### config.mk
export PLATFORM = ihp-sg13g2
export DESIGN_NAME = pulse_seq_ctrl
export DESIGN_NICKNAME = d
export VERILOG_FILES = /design/src/rtl/pulse_seq_ctrl.sv
export SDC_FILE = /design/constraint.sdc
export NUM_CORES = 1
export LEC_CHECK = 0
export BUFFER_PORTS_ARGS = -buffer_cell sg13g2_buf_2
export CAP_MARGIN = 5
export CORE_MARGIN = 25
export CORE_UTILIZATION = 60
export CTS_CLUSTER_SIZE = 7
export DETAILED_ROUTE_END_ITERATION = 12
export PLACE_DENSITY = 0.82
export SLEW_MARGIN = 30
export SYNTH_ARGS = -nofsm -noshare
export SYNTH_HDL_FRONTEND = slang
export SYNTH_SLANG_ARGS = --single-unit
### constraint.sdc
create_clock -name clk_sys -period 2.2 [get_ports clk_sys]
set_input_delay 0.44 -clock clk_sys [delete_from_list [all_inputs] [get_ports clk_sys]]
set_output_delay 0.44 -clock clk_sys [all_outputs]
set_load 0.01 [all_outputs]
### src/rtl/pulse_seq_ctrl.sv
// CPMG pulse-train sequencer: 90° pulse, tau wait, then echo_num repetitions of
// a 180° pulse followed by a 2*tau acquisition window, driving a bridge-pulse stage.
module pulse_seq_ctrl #(
    parameter int TIMEOUT = 1024
) (
    input  logic        clk_sys,
    input  logic        rst,
    input  logic        cfg_we,
    input  logic [1:0]  cfg_addr,
    input  logic [15:0] cfg_data,
    input  logic        seq_start,
    input  logic        seq_abort,
    input  logic        bri_cycle,
    output logic        pluse_load,
    output logic        state_start,
    output logic        phase,
    output logic [7:0]  bri_para,
    output logic [15:0] qq_para,
    output logic        echo_win,
    output logic [15:0] echo_cnt,
    output logic        busy,
    output logic        done,
    output logic        err
);

    localparam int TW = $clog2(TIMEOUT + 1);

    typedef enum logic [2:0] {IDLE, LOAD, FIRE, PULSE, TAU, ACQ, DONE} state_t;

    state_t      state_q, state_d;
    logic [15:0] tau_q, echo_num_q, qq_q;
    logic [7:0]  p90_q, p180_q;
    logic        phase_q, phase_d;
    logic [7:0]  bri_para_q, bri_para_d;
    logic [15:0] qq_para_q, qq_para_d;
    logic [15:0] echo_cnt_q, echo_cnt_d;
    logic        err_q, err_d;
    logic [16:0] tmr_q, tmr_d;
    logic [7:0]  bcnt_q, bcnt_d;
    logic [TW-1:0] to_q, to_d;
    logic [8:0]  bri_tgt;
    logic [15:0] echo_nxt;

    assign busy        = (state_q != IDLE) && (state_q != DONE);
    assign done        = (state_q == DONE);
    assign pluse_load  = (state_q == LOAD);
    assign state_start = (state_q == FIRE);
    assign echo_win    = (state_q == ACQ);
    assign phase       = phase_q;
    assign bri_para    = bri_para_q;
    assign qq_para     = qq_para_q;
    assign echo_cnt    = echo_cnt_q;
    assign err         = err_q;

    // A zero-length pulse still waits for one bridge cycle.
    assign bri_tgt  = (bri_para_q == 8'd0) ? 9'd1 : {1'b0, bri_para_q};
    assign echo_nxt = echo_cnt_q + 16'd1;

    always_ff @(posedge clk_sys) begin
        if (rst) begin
            tau_q      <= 16'd100;
            echo_num_q <= 16'd0;
            p90_q      <= 8'd4;
            p180_q     <= 8'd8;
            qq_q       <= 16'd0;
        end else if (cfg_we && !busy) begin
            case (cfg_addr)
                2'd0: tau_q      <= cfg_data;
                2'd1: echo_num_q <= cfg_data;
                2'd2: {p180_q, p90_q} <= cfg_data;
                default: qq_q    <= cfg_data;
            endcase
        end
    end

    always_comb begin
        state_d    = state_q;
        phase_d    = phase_q;
        bri_para_d = bri_para_q;
        qq_para_d  = qq_para_q;
        echo_cnt_d = echo_cnt_q;
        err_d      = err_q;
        tmr_d      = tmr_q;
        bcnt_d     = bcnt_q;
        to_d       = to_q;
        case (state_q)
            IDLE: if (seq_start && echo_num_q != 16'd0 && tau_q >= 16'd2) begin
                state_d    = LOAD;
                echo_cnt_d = 16'd0;
                err_d      = 1'b0;
                phase_d    = 1'b0;
                bri_para_d = p90_q;
                qq_para_d  = qq_q;
            end
            LOAD: state_d = FIRE;
            FIRE: begin
                state_d = PULSE;
                bcnt_d  = 8'd0;
                to_d    = TW'(1);
            end
            PULSE: begin
                if (bri_cycle) begin
                    to_d = TW'(1);
                    if ({1'b0, bcnt_q} + 9'd1 >= bri_tgt) begin
                        state_d = phase_q ? ACQ : TAU;
                        tmr_d   = 17'd1;
                    end else begin
                        bcnt_d = bcnt_q + 8'd1;
                    end
                end else if (to_q >= TW'(TIMEOUT - 1)) begin
                    state_d = IDLE;
                    err_d   = 1'b1;
                end else begin
                    to_d = to_q + TW'(1);
                end
            end
            TAU: begin
                if (tmr_q >= {1'b0, tau_q}) begin
                    state_d    = LOAD;
                    phase_d    = 1'b1;
                    bri_para_d = p180_q;
                    qq_para_d  = qq_q;
                end else begin
                    tmr_d = tmr_q + 17'd1;
                end
            end
            ACQ: begin
                if (tmr_q >= {tau_q, 1'b0}) begin
                    echo_cnt_d = echo_nxt;
                    if (echo_nxt == echo_num_q) begin
                        state_d = DONE;
                    end else begin
                        state_d    = LOAD;
                        phase_d    = 1'b1;
                        bri_para_d = p180_q;
                        qq_para_d  = qq_q;
                    end
                end else begin
                    tmr_d = tmr_q + 17'd1;
                end
            end
            DONE:    state_d = IDLE;
            default: state_d = IDLE;
        endcase
        // Abort wins over start, completion, timeout and register loads.
        if (seq_abort) begin
            state_d    = IDLE;
            phase_d    = phase_q;
            bri_para_d = bri_para_q;
            qq_para_d  = qq_para_q;
            echo_cnt_d = echo_cnt_q;
            err_d      = err_q;
        end
    end

    always_ff @(posedge clk_sys) begin
        if (rst) begin
            state_q    <= IDLE;
            phase_q    <= 1'b0;
            bri_para_q <= 8'd0;
            qq_para_q  <= 16'd0;
            echo_cnt_q <= 16'd0;
            err_q      <= 1'b0;
            tmr_q      <= 17'd0;
            bcnt_q     <= 8'd0;
            to_q       <= '0;
        end else begin
            state_q    <= state_d;
            phase_q    <= phase_d;
            bri_para_q <= bri_para_d;
            qq_para_q  <= qq_para_d;
            echo_cnt_q <= echo_cnt_d;
            err_q      <= err_d;
            tmr_q      <= tmr_d;
            bcnt_q     <= bcnt_d;
            to_q       <= to_d;
        end
    end

endmodule

==> impl_results.rst, run 1 <==
.. list-table::
   :header-rows: 1

   * - Metric
     - Value
   * - Number of buffers created by CTS
     - about 50
   * - Total Nets Final
     - 1,399
   * - Fraction of power consumed by the clock network
     - between 40% and 50%
   * - Top-level port count
     - about 70
   * - RR Startpoint
     - bcnt_q[2]
   * - Net switching power
     - between 1000 and 1500 uW
   * - Cell-internal power
     - between 5000 and 6000 uW
   * - Ant diodes
     - 0
   * - Required arrival time at the worst endpoint
     - around 2400 ps
   * - Violations in the final reports
     - fanout limit
   * - Number of I/O port buffers
     - 70
   * - DRC viols
     - 0
   * - Global-route wire length before repair
     - ~52,000 um
   * - Post-synthesis cell count
     - 1,105
   * - Warnings, synthesis
     - 1
   * - Top library cells by usage in the layout, fill and taps aside
     - 167 x nand2_1, 145 x tiehi, 144 x dfrbpq_1, 127 x a21oi_1, 100 x buf_1
   * - First drt pass iteration count
     - 4
   * - Achievable Freq
     - 480 MHz
   * - Overall overflow remaining after global route
     - 0
   * - Full die area
     - between 0.04 and 0.05 sq mm
   * - Relative contribution of sequential cells to total power
     - 51.2%
   * - Element type at the critical path end
     - flip-flop
   * - Overall track demand over capacity in global routing
     - 9.72%
   * - Critical path class
     - reg -> reg
   * - Synthesized area per cell
     - roughly 14 sq um
   * - Relative slew slack
     - just under 90%
   * - Ratio of cells with drive above 1 in the final layout
     - between 10% and 20%
   * - Max IR drop VDD
     - between 10,000 and 15,000 uV
   * - WL/cell
     - between 20 and 25 um
   * - Final ANT Viol Nets
     - 0
   * - Share of the cycle needed by the critical path after routing
     - 94.6%
   * - Total leakage power
     - roughly 0.52 uW
   * - Hold EP
     - p180_q[7]
   * - Final non-filler cell area
     - about 0.019 sq mm
   * - First-iteration detailed-routing DRC count
     - around 500
   * - Setup clock skew after layout
     - approximately 14 ps
   * - CTS sink count
     - 145
   * - Vias in the first global route
     - 8,020
   * - Comb power frac
     - ~5%
   * - DR vias
     - roughly 8,300
   * - Worst-case hold slack
     - roughly 290 ps
   * - Sequential share of the synthesized area
     - between 40 and 50%
   * - Clock input transition at the sequential cells of the worst setup and hold paths
     - around 30 ps
   * - Count of standard-cell rows
     - between 40 and 50
   * - Reg2Reg Capture Point
     - tmr_q[7]
   * - Startpoint Class
     - flip-flop
   * - Most common cell after layout, fill and taps aside
     - nand2_1
   * - Number of distinct library cells after synthesis
     - 31
   * - Total power density per cell area
     - around 370 mW/mm^2
   * - Pins over their fanout limit
     - 1
   * - DIE HEIGHT
     - 213 um
   * - Largest net degree at the start of global routing
     - 17
   * - Number of stages on the worst hold path
     - 3
   * - Worst-path fanout max
     - 7
   * - Post-detailed-placement cell area
     - ~0.017 sq mm
   * - Post-Synthesis Cell Area
     - approximately 0.016 sq mm
   * - Final Slew Violations
     - 0
   * - Setup slack on the worst flop-to-flop path
     - 120 ps
   * - Run status
     - finished, violations left
   * - Post-synthesis register bit count
     - 145
   * - Horizontal die dimension
     - 213 um
   * - Final Critical Period
     - between 2000 and 2500 ps
   * - Logic depth of the worst register-to-register path
     - 12
   * - Clock latency at the later pin of the worst-skew pair
     - around 370 ps
   * - Fin. Hold Viols
     - 0
   * - Total routed wirelength
     - 33,500 um
   * - Placeable core region
     - approximately 0.026 sq mm
   * - TritonCTS clock tree
     - done
   * - Number of max-cap violations
     - 0
   * - Arrival time at the worst endpoint
     - 2310 ps
   * - Cts-stage hold buffer count
     - 0
   * - Bufs on Longest Clock Path
     - 3
   * - Initial antenna violation count
     - 0
   * - Commonest register cell after synthesis
     - dfrbpq_1
   * - Number of vias per cell
     - 5.95
   * - Final estimated routing congestion in global placement
     - around 0.53
   * - Number of setup violations in the final report
     - 0
   * - Effective utilization at floorplan
     - 61.9%
   * - H-tree depth
     - 5
   * - Hold WC Path Type
     - in -> reg
   * - Tap cell instance count
     - 0
   * - Net Sw Frac
     - 17.1%
   * - Library cell used as clock root buffer
     - buf_8
   * - Worst hold path startpoint
     - cfg_data[15]
   * - Slew of the pin with the lowest slew margin
     - 300 ps
   * - Syn-to-layout area delta
     - 20.3%
   * - HPWL after DPL
     - around 25,000 um
how the worst max path moves through the flow:
| stage | start | end | depth (start not counted) |
|---|---|---|---|
| after global placement | bcnt_q[2] | tmr_q[9] | 11 |
| final | bcnt_q[2] | tmr_q[7] | 12 |
| after global routing | echo_cnt[4] | qq_para[13] | 13 |
| after floorplan | echo_cnt[2] | qq_para[10] | 13 |
| after CTS | echo_cnt[1] | bri_para[1] | 14 |
| after detailed placement | echo_cnt[4] | qq_para[12] | 11 |
state kept, by name, indices dropped and copies added, names as in the netlist, 11 cells and up:
name and cells:
tmr_q 17, qq_para 16, echo_num_q 16, to_q 11, echo_cnt 16, qq_q 16
tau_q 16
layer usage:
layer,part of all wire [%],vias to the layer above,wire [um],GRT usage [%]
Metal5,0.021,-,7,0
Metal4,3.6,2,1210,0.0870
Metal3,44,242,14700,15.3
Metal2,53,3741,17600,24.5
Metal1,-,4269,-,-
critical path, stage by stage (launching register included):
cell and delay (ps):
dfrbpq_1 260, and4_1 240, buf_1 160, a21oi_1 100
o21ai_1 100, nand2_1 100, o21ai_1 110, buf_2 110
a221oi_1 100, or4_1 320, buf_1 130, or3_1 150
a21oi_1 80
synthesized netlist by cell type (29+ instances only):
cell type | number | share of area [%]
a21oi_1 | 127 | 7.2
and2_1 | 39 | 2.2
buf_1 | 90 | 4.1
dfrbpq_1 | 145 | 44
inv_1 | 42 | 1.4
mux2_1 | 29 | 3.3
nand2_1 | 167 | 7.6
nand3_1 | 41 | 2.3
nand4_1 | 31 | 2.1
nor2_1 | 68 | 3.1
nor2b_1 | 46 | 2.6
o21ai_1 | 73 | 4.1
cells by family (layout without fill, tap and decap cells):
group	count (synthesis)	after routing	share of synthesized area [%]
AND/OR/NAND/NOR	510	510	28.0
AO/OA/AOI/OAI	238	238	14.4
buffers and inverters	153	292	7.29
flip-flops	145	145	44.4
XOR/XNOR	29	29	2.63
multiplexers	29	29	3.29
other	1	145	0.0454
what timing repair did:
item / 4_1_cts / 5_1_grt
resized for setup: 1 / 15
endpoints found under the hold margin: 0 / 0
endpoints found under the setup margin: 18 / 32
setup buffers: 3 / 10
pin swaps: 2 / 9
per-stage QoR:
stage          setup slack (ps)  util, %  instances  setup TNS, ps  total power, uW
6_report                    118     74.5       1388              0             7170
5_1_grt                   -10.1     74.5       1388          -19.4             7350
3_5_place_dp              -48.9     67.7       1311           -368             4040
2_1_floorplan               157        -       1249              0             3930
4_1_cts                    1.10     74.0       1378              0             7160
3_3_place_gp               22.9     67.7       1311              0             4030
layout make-up:
cell class / count / area, sq um
Fill cell: 1177 / 6590
Timing Repair Buffer: 186 / 1520
Clock buffer: 49 / 1500
Sequential cell: 145 / 7110
Clock inverter: 15 / 81.6
Multi-Input combinational cell: 806 / 7750
Inverter: 42 / 229
Tie cell: 145 / 1050
power by group through the flow:
stage                     sequential [uW]  clock (uW)  combinational [uW]
after global placement               3700           0                 329
after CTS                            3670        3140                 342
after global routing                 3680        3280                 398
final                                3670        3140                 362
after detailed placement             3700           0                 337
after floorplan                      3680           0                 249
Power figures use the tool's default switching activity.
==> run 2, diff against run 1 <==
==> constraint.sdc (replaced) <==
create_clock -name clk_sys -period 2.2 [get_ports clk_sys]
set_input_delay 0.11 -clock clk_sys [delete_from_list [all_inputs] [get_ports clk_sys]]
set_output_delay 0.11 -clock clk_sys [all_outputs]
set_load 0.01 [all_outputs]
==> run 2 against run 1 <==
Compared with the run above: the run still ends with fanout limit unresolved; sequential share of layout area fell by 0.66 points; via count rose by 3.1%; flip-flop and latch count did not move; non-clock buffer count rose by 23; combinational power rose by 5%; worst hold slack got worse by 250 ps; power rose by 0.34%.
==> impl_results.rst, run 2 (same netlist as run 1, synthesis figures left out) <==
.. list-table::
   :header-rows: 1

   * - Metric
     - Value
   * - Run status
     - finished, violations left
   * - Violations in the final reports
     - fanout limit
   * - Metal3 Track Usage GR
     - 15.8% (+0.50 points)
   * - DR vias
     - 8,508 (+3.1%)
   * - Final Non-Filler Cells
     - 1,411 (+1.7%)
   * - Overall track demand over capacity in global routing
     - 9.89% (+0.17 points)
   * - Cell count after placement
     - 1,317 (+0.46%)
   * - Slew of the pin with the lowest slew margin
     - 323 ps (+22.7 ps)
   * - Total Nets Final
     - 1,422 (+1.6%)
   * - Worst-path fanout max
     - 7 (unchanged)
   * - Max IR drop VDD
     - 9330 uV (-13%)
   * - Initial antenna violation count
     - 0 (unchanged)
   * - Metal2 layer usage reported by global route
     - 24.6% (+0.11 points)
   * - Worst hold path startpoint
     - rst
   * - Logic depth of the worst register-to-register path
     - 14 (+2)
   * - Fin. Hold Viols
     - 0 (unchanged)
   * - Setup clock skew after layout
     - 5.82 ps (-7.71 ps)
   * - Number of setup violations in the final report
     - 0 (unchanged)
   * - Largest net degree at the start of global routing
     - 17 (unchanged)
   * - Element type at the critical path end
     - flip-flop
   * - Share of the cycle needed by the critical path after routing
     - 95.8% (+1.2 points)
   * - Relative slew slack
     - 87.1% (-0.90 points)
   * - Total leakage power
     - 0.518 uW (-0.44%)
   * - Global-route layer with the greatest usage
     - Metal2
   * - First-iteration detailed-routing DRC count
     - 548 (+7.2%)
   * - H-tree depth
     - 5 (unchanged)
   * - Count of standard-cell rows
     - 42 (unchanged)
   * - Clock input transition at the sequential cells of the worst setup and hold paths
     - 30 ps (about the same)
   * - Top-level port count
     - 71 (unchanged)
   * - Effective utilization at floorplan
     - 61.9% (unchanged)
   * - Final estimated routing congestion in global placement
     - 0.524 (-0.55%)
   * - Number of vias per cell
     - 6.03 (+1.4%)
   * - Max FFs per register
     - 17 (unchanged)
   * - Total negative slack
     - 0 ps (unchanged)
   * - Required arrival time at the worst endpoint
     - 2450 ps (+20 ps)
   * - Number of I/O port buffers
     - 70 (unchanged)
   * - Pre-CTS WS
     - -55.6 ps (-6.71 ps)
   * - Hold WC Path Type
     - in -> reg
   * - Bufs on Longest Clock Path
     - 3 (unchanged)
   * - Ratio of cells with drive above 1 in the final layout
     - 10.4% (+0.19 points)
   * - Startpoint Class
     - flip-flop
   * - RR Startpoint
     - echo_cnt[4]
   * - Post-detailed-placement cell area
     - 0.0176 sq mm (+0.31%)
   * - Final non-filler cell area
     - 0.0196 sq mm (+1.8%)
   * - Pins over their fanout limit
     - 1 (unchanged)
   * - Final Critical Period
     - 2110 ps (+25.7 ps)
   * - WL/cell
     - 24.0 um (-0.40%)
   * - Overall overflow remaining after global route
     - 0 (unchanged)
   * - Most common cell after layout, fill and taps aside
     - nand2_1
   * - Clock latency at the later pin of the worst-skew pair
     - 370 ps (about the same)
   * - DIE HEIGHT
     - 213 um (unchanged)
   * - CTS sink count
     - 145 (unchanged)
   * - Full die area
     - 0.0455 sq mm (unchanged)
   * - TritonCTS clock tree
     - done
   * - Placeable core region
     - 0.0258 sq mm (unchanged)
   * - Largest reg by FF count
     - tmr_q
   * - Setup slack on the worst flop-to-flop path
     - 90 ps (-30 ps)
   * - Critical path class
     - reg -> reg
   * - Ant diodes
     - 0 (unchanged)
   * - Post-route worst setup slack
     - 92.2 ps (-25.7 ps)
   * - Number of max-cap violations
     - 0 (unchanged)
   * - Worst-case hold slack
     - 38.4 ps (-255 ps)
   * - Tap cell instance count
     - 0 (unchanged)
   * - Number of buffers created by CTS
     - 49 (unchanged)
   * - Reg2Reg Capture Point
     - qq_para[11]
   * - First drt pass iteration count
     - 5 (+1)
   * - Syn-to-layout area delta
     - 22.4%
   * - Global-route wire length before repair
     - 53,100 um (+1.5%)
   * - Source of the critical timing path
     - echo_cnt[4]
   * - Top library cells by usage in the layout, fill and taps aside
     - 166 x nand2_1, 145 x dfrbpq_1, 145 x tiehi, 127 x a21oi_1, 103 x buf_1
   * - Metal4 GRT Util
     - 0.106% (+0.019 points)
   * - Total power density per cell area
     - 367 mW/mm^2 (-1.4%)
   * - Vias in the first global route
     - 8,193 (+2.2%)
   * - DRC viols
     - 0 (unchanged)
   * - Library cell used as clock root buffer
     - buf_8
   * - Arrival time at the worst endpoint
     - 2360 ps (+50 ps)
   * - Final Slew Violations
     - 0 (unchanged)
   * - Final ANT Viol Nets
     - 0 (unchanged)
   * - Achievable Freq
     - 474 MHz (-1.2%)
   * - Total routed wirelength
     - 33,900 um (+1.3%)
   * - HPWL after DPL
     - 24,700 um (about the same)
   * - Horizontal die dimension
     - 213 um (unchanged)
   * - Termination of the worst setup path
     - qq_para[11]
## run 2: changes by cell type in the layout (fill, tap and decap cells not counted), sizes merged
| cell | before | now |
|---|---|---|
| dlygate4sd3 | 0 | 17 |
| buf | 235 | 241 |
## run 2: final cells by class
cell class              count  area, sq um
clock buffers              49         1500
clock inverters            15         81.6
fillers                  1101         6250
inverters                  42          229
multi-input cells         806         7760
flip-flops and latches    145         7100
tie cells                 145         1050
repair buffers            209         1850
## run 2: critical path, stage by stage (launching register included)
cell and delay, ps:
dfrbpq_1 220, nand3_1 110, buf_4 110, nor4_2 130, buf_2 140, mux2_1 170, a221oi_1 140, buf_2 130
nor2b_1 40, a221oi_1 170, nand4_1 140, buf_4 140, buf_1 120, mux2_1 160, and2_1 100
## run 2: worst min-delay path by stage
stage                    end  slack (ps)  cells after the start
6_report            tmr_q[3]          40                      4
5_1_grt             tmr_q[3]          30                      4
4_1_cts             tmr_q[3]           9                      4
3_5_place_dp         to_q[9]         280                      2
3_3_place_gp         to_q[9]         280                      2
2_1_floorplan  echo_num_q[0]         220                      2
## run 2: per-layer routing
layer	up-vias	routed length (um)	part of all wire (%)
Metal2	3894	17400	51
Metal5	-	0	0
Metal4	0	1460	4.3
Metal1	4320	-	-
Metal3	294	15000	44
## run 2: where the power goes
part / internal, uW / switching [uW] / total (uW)
clock network: 2170 / 971 / 3150
registers: 3630 / 39.2 / 3670
logic: 155 / 226 / 381
total: 5960 / 1240 / 7200
## run 2: per-stage QoR
stage | power, uW | utilization [%]
2_1_floorplan | 3930 | -
3_3_place_gp | 4030 | 68.0
3_5_place_dp | 4040 | 68.0
4_1_cts | 7190 | 75.2
5_1_grt | 7380 | 75.8
6_report | 7200 | 75.8
## run 2: what timing repair did
item | in CTS | in global routing
pin swaps | 1 | 10
setup buffers | 2 | 11
hold buffers | 17 | 0
setup endpoints to repair | 20 | 33
endpoints found under the hold margin | 63 | 0
gates resized for setup | 0 | 18
==> run 3, diff against run 2 <==
--- a/config.mk
+++ b/config.mk
@@ -8,10 +8,10 @@
 export BUFFER_PORTS_ARGS = -buffer_cell sg13g2_buf_2
 export CAP_MARGIN = 5
 export CORE_MARGIN = 25
-export CORE_UTILIZATION = 60
+export CORE_UTILIZATION = 40
+export CTS_BUF_LIST = sg13g2_buf_2
 export CTS_CLUSTER_SIZE = 7
 export DETAILED_ROUTE_END_ITERATION = 12
-export PLACE_DENSITY = 0.82
 export SLEW_MARGIN = 30
 export SYNTH_ARGS = -nofsm -noshare
 export SYNTH_HDL_FRONTEND = slang
==> run 3 against run 2 <==
Compared with the run above: the run still ends with fanout limit unresolved; worst setup slack improved by 48 ps; flip-flop and latch count unchanged; register-to-register slack improved by 50 ps; sequential power about the same; largest power group unchanged; highest routed layer unchanged.
==> impl_results.rst, run 3 (same netlist as run 1, synthesis figures left out) <==
.. list-table::
   :header-rows: 1

   * - Metric
     - Value
   * - Slew of the pin with the lowest slew margin
     - 326 ps (+2.75 ps)
   * - Ant diodes
     - 0 (unchanged)
   * - Max IR drop VDD
     - 8230 uV (-12%)
   * - Top library cells by usage in the layout, fill and taps aside
     - 167 x nand2_1, 145 x tiehi, 142 x dfrbpq_1, 135 x buf_2, 127 x a21oi_1
   * - PnR Total Power
     - 5170 uW (-28%)
   * - Top-level port count
     - 71 (unchanged)
   * - Number of vias per cell
     - 5.78 (-4.2%)
   * - Comb power frac
     - 7.4% (+2.1 points)
   * - Element type at the critical path end
     - flip-flop
   * - Required arrival time at the worst endpoint
     - 2520 ps (+70 ps)
   * - Worst path max stage delay
     - 230 ps (about the same)
   * - Clock latency at the later pin of the worst-skew pair
     - 440 ps (+70 ps)
   * - Total routed wirelength
     - 34,200 um (+0.95%)
   * - Horizontal die dimension
     - 250 um (+17%)
   * - Tap cell instance count
     - 0 (unchanged)
   * - Relative slew slack
     - 87.0% (-0.11 points)
   * - DIE HEIGHT
     - 250 um (+17%)
   * - Final estimated routing congestion in global placement
     - 0.505 (-3.6%)
   * - Clock input transition at the sequential cells of the worst setup and hold paths
     - 70 ps (+40 ps)
   * - Setup clock skew after layout
     - 20.7 ps (+14.9 ps)
   * - Most common cell after layout, fill and taps aside
     - nand2_1
   * - Pre-CTS WS
     - -30.7 ps (+24.9 ps)
   * - Fraction of power consumed by the clock network
     - 22.2% (-22 points)
   * - Share of the cycle needed by the critical path after routing
     - 93.6% (-2.2 points)
   * - Logic depth of the worst register-to-register path
     - 13 (-1)
   * - Hold WC Path Type
     - in -> reg
   * - Relative contribution of sequential cells to total power
     - 70.3% (+19 points)
   * - WL/cell
     - 24.1 um (+0.59%)
   * - Critical path class
     - reg -> reg
   * - Number of stages on the worst hold path
     - 4 (unchanged)
   * - Pins over their fanout limit
     - 1 (unchanged)
   * - First drt pass iteration count
     - 5 (unchanged)
   * - Net Sw Frac
     - 18.4% (+1.2 points)
   * - Final ANT Viol Nets
     - 0 (unchanged)
   * - Slowest CP cell
     - nand3_1
   * - Unrepaired setup endpoints after global routing
     - false
   * - Full die area
     - 0.0625 sq mm (+37%)
   * - Number of max-cap violations
     - 0 (unchanged)
   * - Arrival time at the worst endpoint
     - 2380 ps (+20 ps)
   * - Syn-to-layout area delta
     - 16.1%
   * - Worst-path cell chain
     - nand3_1 -> nor4_2 -> buf_2 -> mux2_1 -> a221oi_1 -> buf_2 -> nor2b_1 -> a221oi_1 -> nand4_1 -> buf_4 -> buf_1 -> mux2_1 -> and2_1
   * - Total leakage power
     - 1.35 uW (+160%)
   * - Overall overflow remaining after global route
     - 0 (unchanged)
   * - Final non-filler cell area
     - 0.0186 sq mm (-5.2%)
   * - HPWL after DPL
     - 26,600 um (+7.7%)
   * - Run status
     - finished, violations left
   * - Largest reg by FF count
     - tmr_q
   * - First-iteration detailed-routing DRC count
     - 416 (-24%)
   * - Initial antenna violation count
     - 0 (unchanged)
   * - DRC viols
     - 0 (unchanged)
   * - Number of setup violations in the final report
     - 0 (unchanged)
   * - Effective utilization at floorplan
     - 40.9% (-21 points)
   * - Overall track demand over capacity in global routing
     - 7.27% (-2.6 points)
   * - Cell-internal power
     - 4220 uW (-29%)
   * - Total power density per cell area
     - 278 mW/mm^2 (-24%)
   * - Fin. Hold Viols
     - 0 (unchanged)
   * - Post-route worst setup slack
     - 140 ps (+47.7 ps)
   * - Worst-path fanout max
     - 8 (+1)
   * - Final Slew Violations
     - 0 (unchanged)
   * - Ratio of cells with drive above 1 in the final layout
     - 10.4% (-0.037 points)
   * - Net switching power
     - 951 uW (-23%)
   * - Max FFs per register
     - 17 (unchanged)
   * - DR vias
     - 8,181 (-3.8%)
   * - Achievable Freq
     - 485 MHz (+2.3%)
   * - Global-route wire length before repair
     - 53,500 um (+0.66%)
   * - Library cell used as clock root buffer
     - buf_2
   * - Placeable core region
     - 0.0392 sq mm (+52%)
   * - Number of I/O port buffers
     - 70 (unchanged)
   * - CTS sink count
     - 145 (unchanged)
   * - Number of buffers created by CTS
     - 49 (unchanged)
   * - Final Critical Period
     - 2060 ps (-47.7 ps)
   * - TritonCTS clock tree
     - done
   * - Startpoint Class
     - flip-flop
   * - Vias in the first global route
     - 8,212 (+0.23%)
   * - Post-detailed-placement cell area
     - 0.0176 sq mm (+0.38%)
   * - Total Nets Final
     - 1,427 (+0.35%)
   * - Largest net degree at the start of global routing
     - 17 (unchanged)
   * - Count of standard-cell rows
     - 52 (+24%)
   * - H-tree depth
     - 5 (unchanged)
   * - Violations in the final reports
     - fanout limit
   * - Bufs on Longest Clock Path
     - 3 (unchanged)
run 3: cell types whose count changed in the layout (fill, tap and decap cells not counted):
cell / before / now
buf_8: 33 / 0
nor3_1: 18 / 19
and4_2: 1 / 0
buf_4: 4 / 3
dfrbpq_1: 145 / 142
nand2_1: 166 / 167
buf_1: 103 / 105
dlygate4sd3_1: 17 / 20
dfrbpq_2: 0 / 3
nor3_2: 3 / 2
nand2_2: 1 / 0
and4_1: 4 / 5
buf_2: 85 / 135
buf_16: 16 / 0
run 3: routing by layer:
layer | up-vias | track usage (%) | wire length (um)
Metal5 | - | 0 | 0
Metal4 | 0 | 0.167 | 846
Metal3 | 144 | 12.0 | 15700
Metal2 | 3718 | 17.4 | 17600
Metal1 | 4319 | - | -
run 3: final cells by class:
type / instances / area [sq um]
tie: 145 / 1050
fill: 2372 / 20600
clock buffer: 49 / 445
multi-input combinational: 806 / 7750
timing repair buffer: 214 / 1910
inverter: 42 / 229
clock inverter: 15 / 81.6
sequential: 145 / 7110
run 3: through the flow:
step / util, % / cells / setup TNS [ps] / hold WS, ps
floorplan: - / 1249 / 0 / 216
global placement: 45.0 / 1327 / 0 / 277
detailed placement: 45.0 / 1327 / -184 / 282
CTS: 47.2 / 1412 / 0 / 55.3
global route: 47.5 / 1416 / 0 / 40.6
finish: 47.5 / 1416 / 0 / 81.1
run 3: worst max-delay path, delay by kind of cell (launching register included):
family / cells / cell delay, ps
flops: 1 / 190
simple gates: 5 / 630
compound gates: 2 / 300
mux: 2 / 310
buf+inv: 4 / 510
run 3: worst paths after layout:
check | startpoint | endpoint | slack, ps
setup / recovery | echo_cnt[6] | qq_para[3] | 140
hold / removal | cfg_addr[0] | qq_q[15] | 80
setup reg to reg | echo_cnt[6] | qq_para[3] | 140
hold reg to reg | to_q[10] | to_q[10] | 300
run 3: power groups by stage:
stage          Combinational, uW  Sequential [uW]  Clock (uW)
6_report                     383             3640        1150
5_1_grt                      426             3630        1290
4_1_cts                      375             3630        1170
3_5_place_dp                 351             3700           0
3_3_place_gp                 347             3700           0
2_1_floorplan                249             3680           0
run 3: repair_timing:
action,CTS,global route
pin swaps,2,5
endpoints found under the setup margin,9,34
gates resized for setup,0,18
hold buffers,20,0
hold endpoints to repair,68,0
setup buffers,1,4
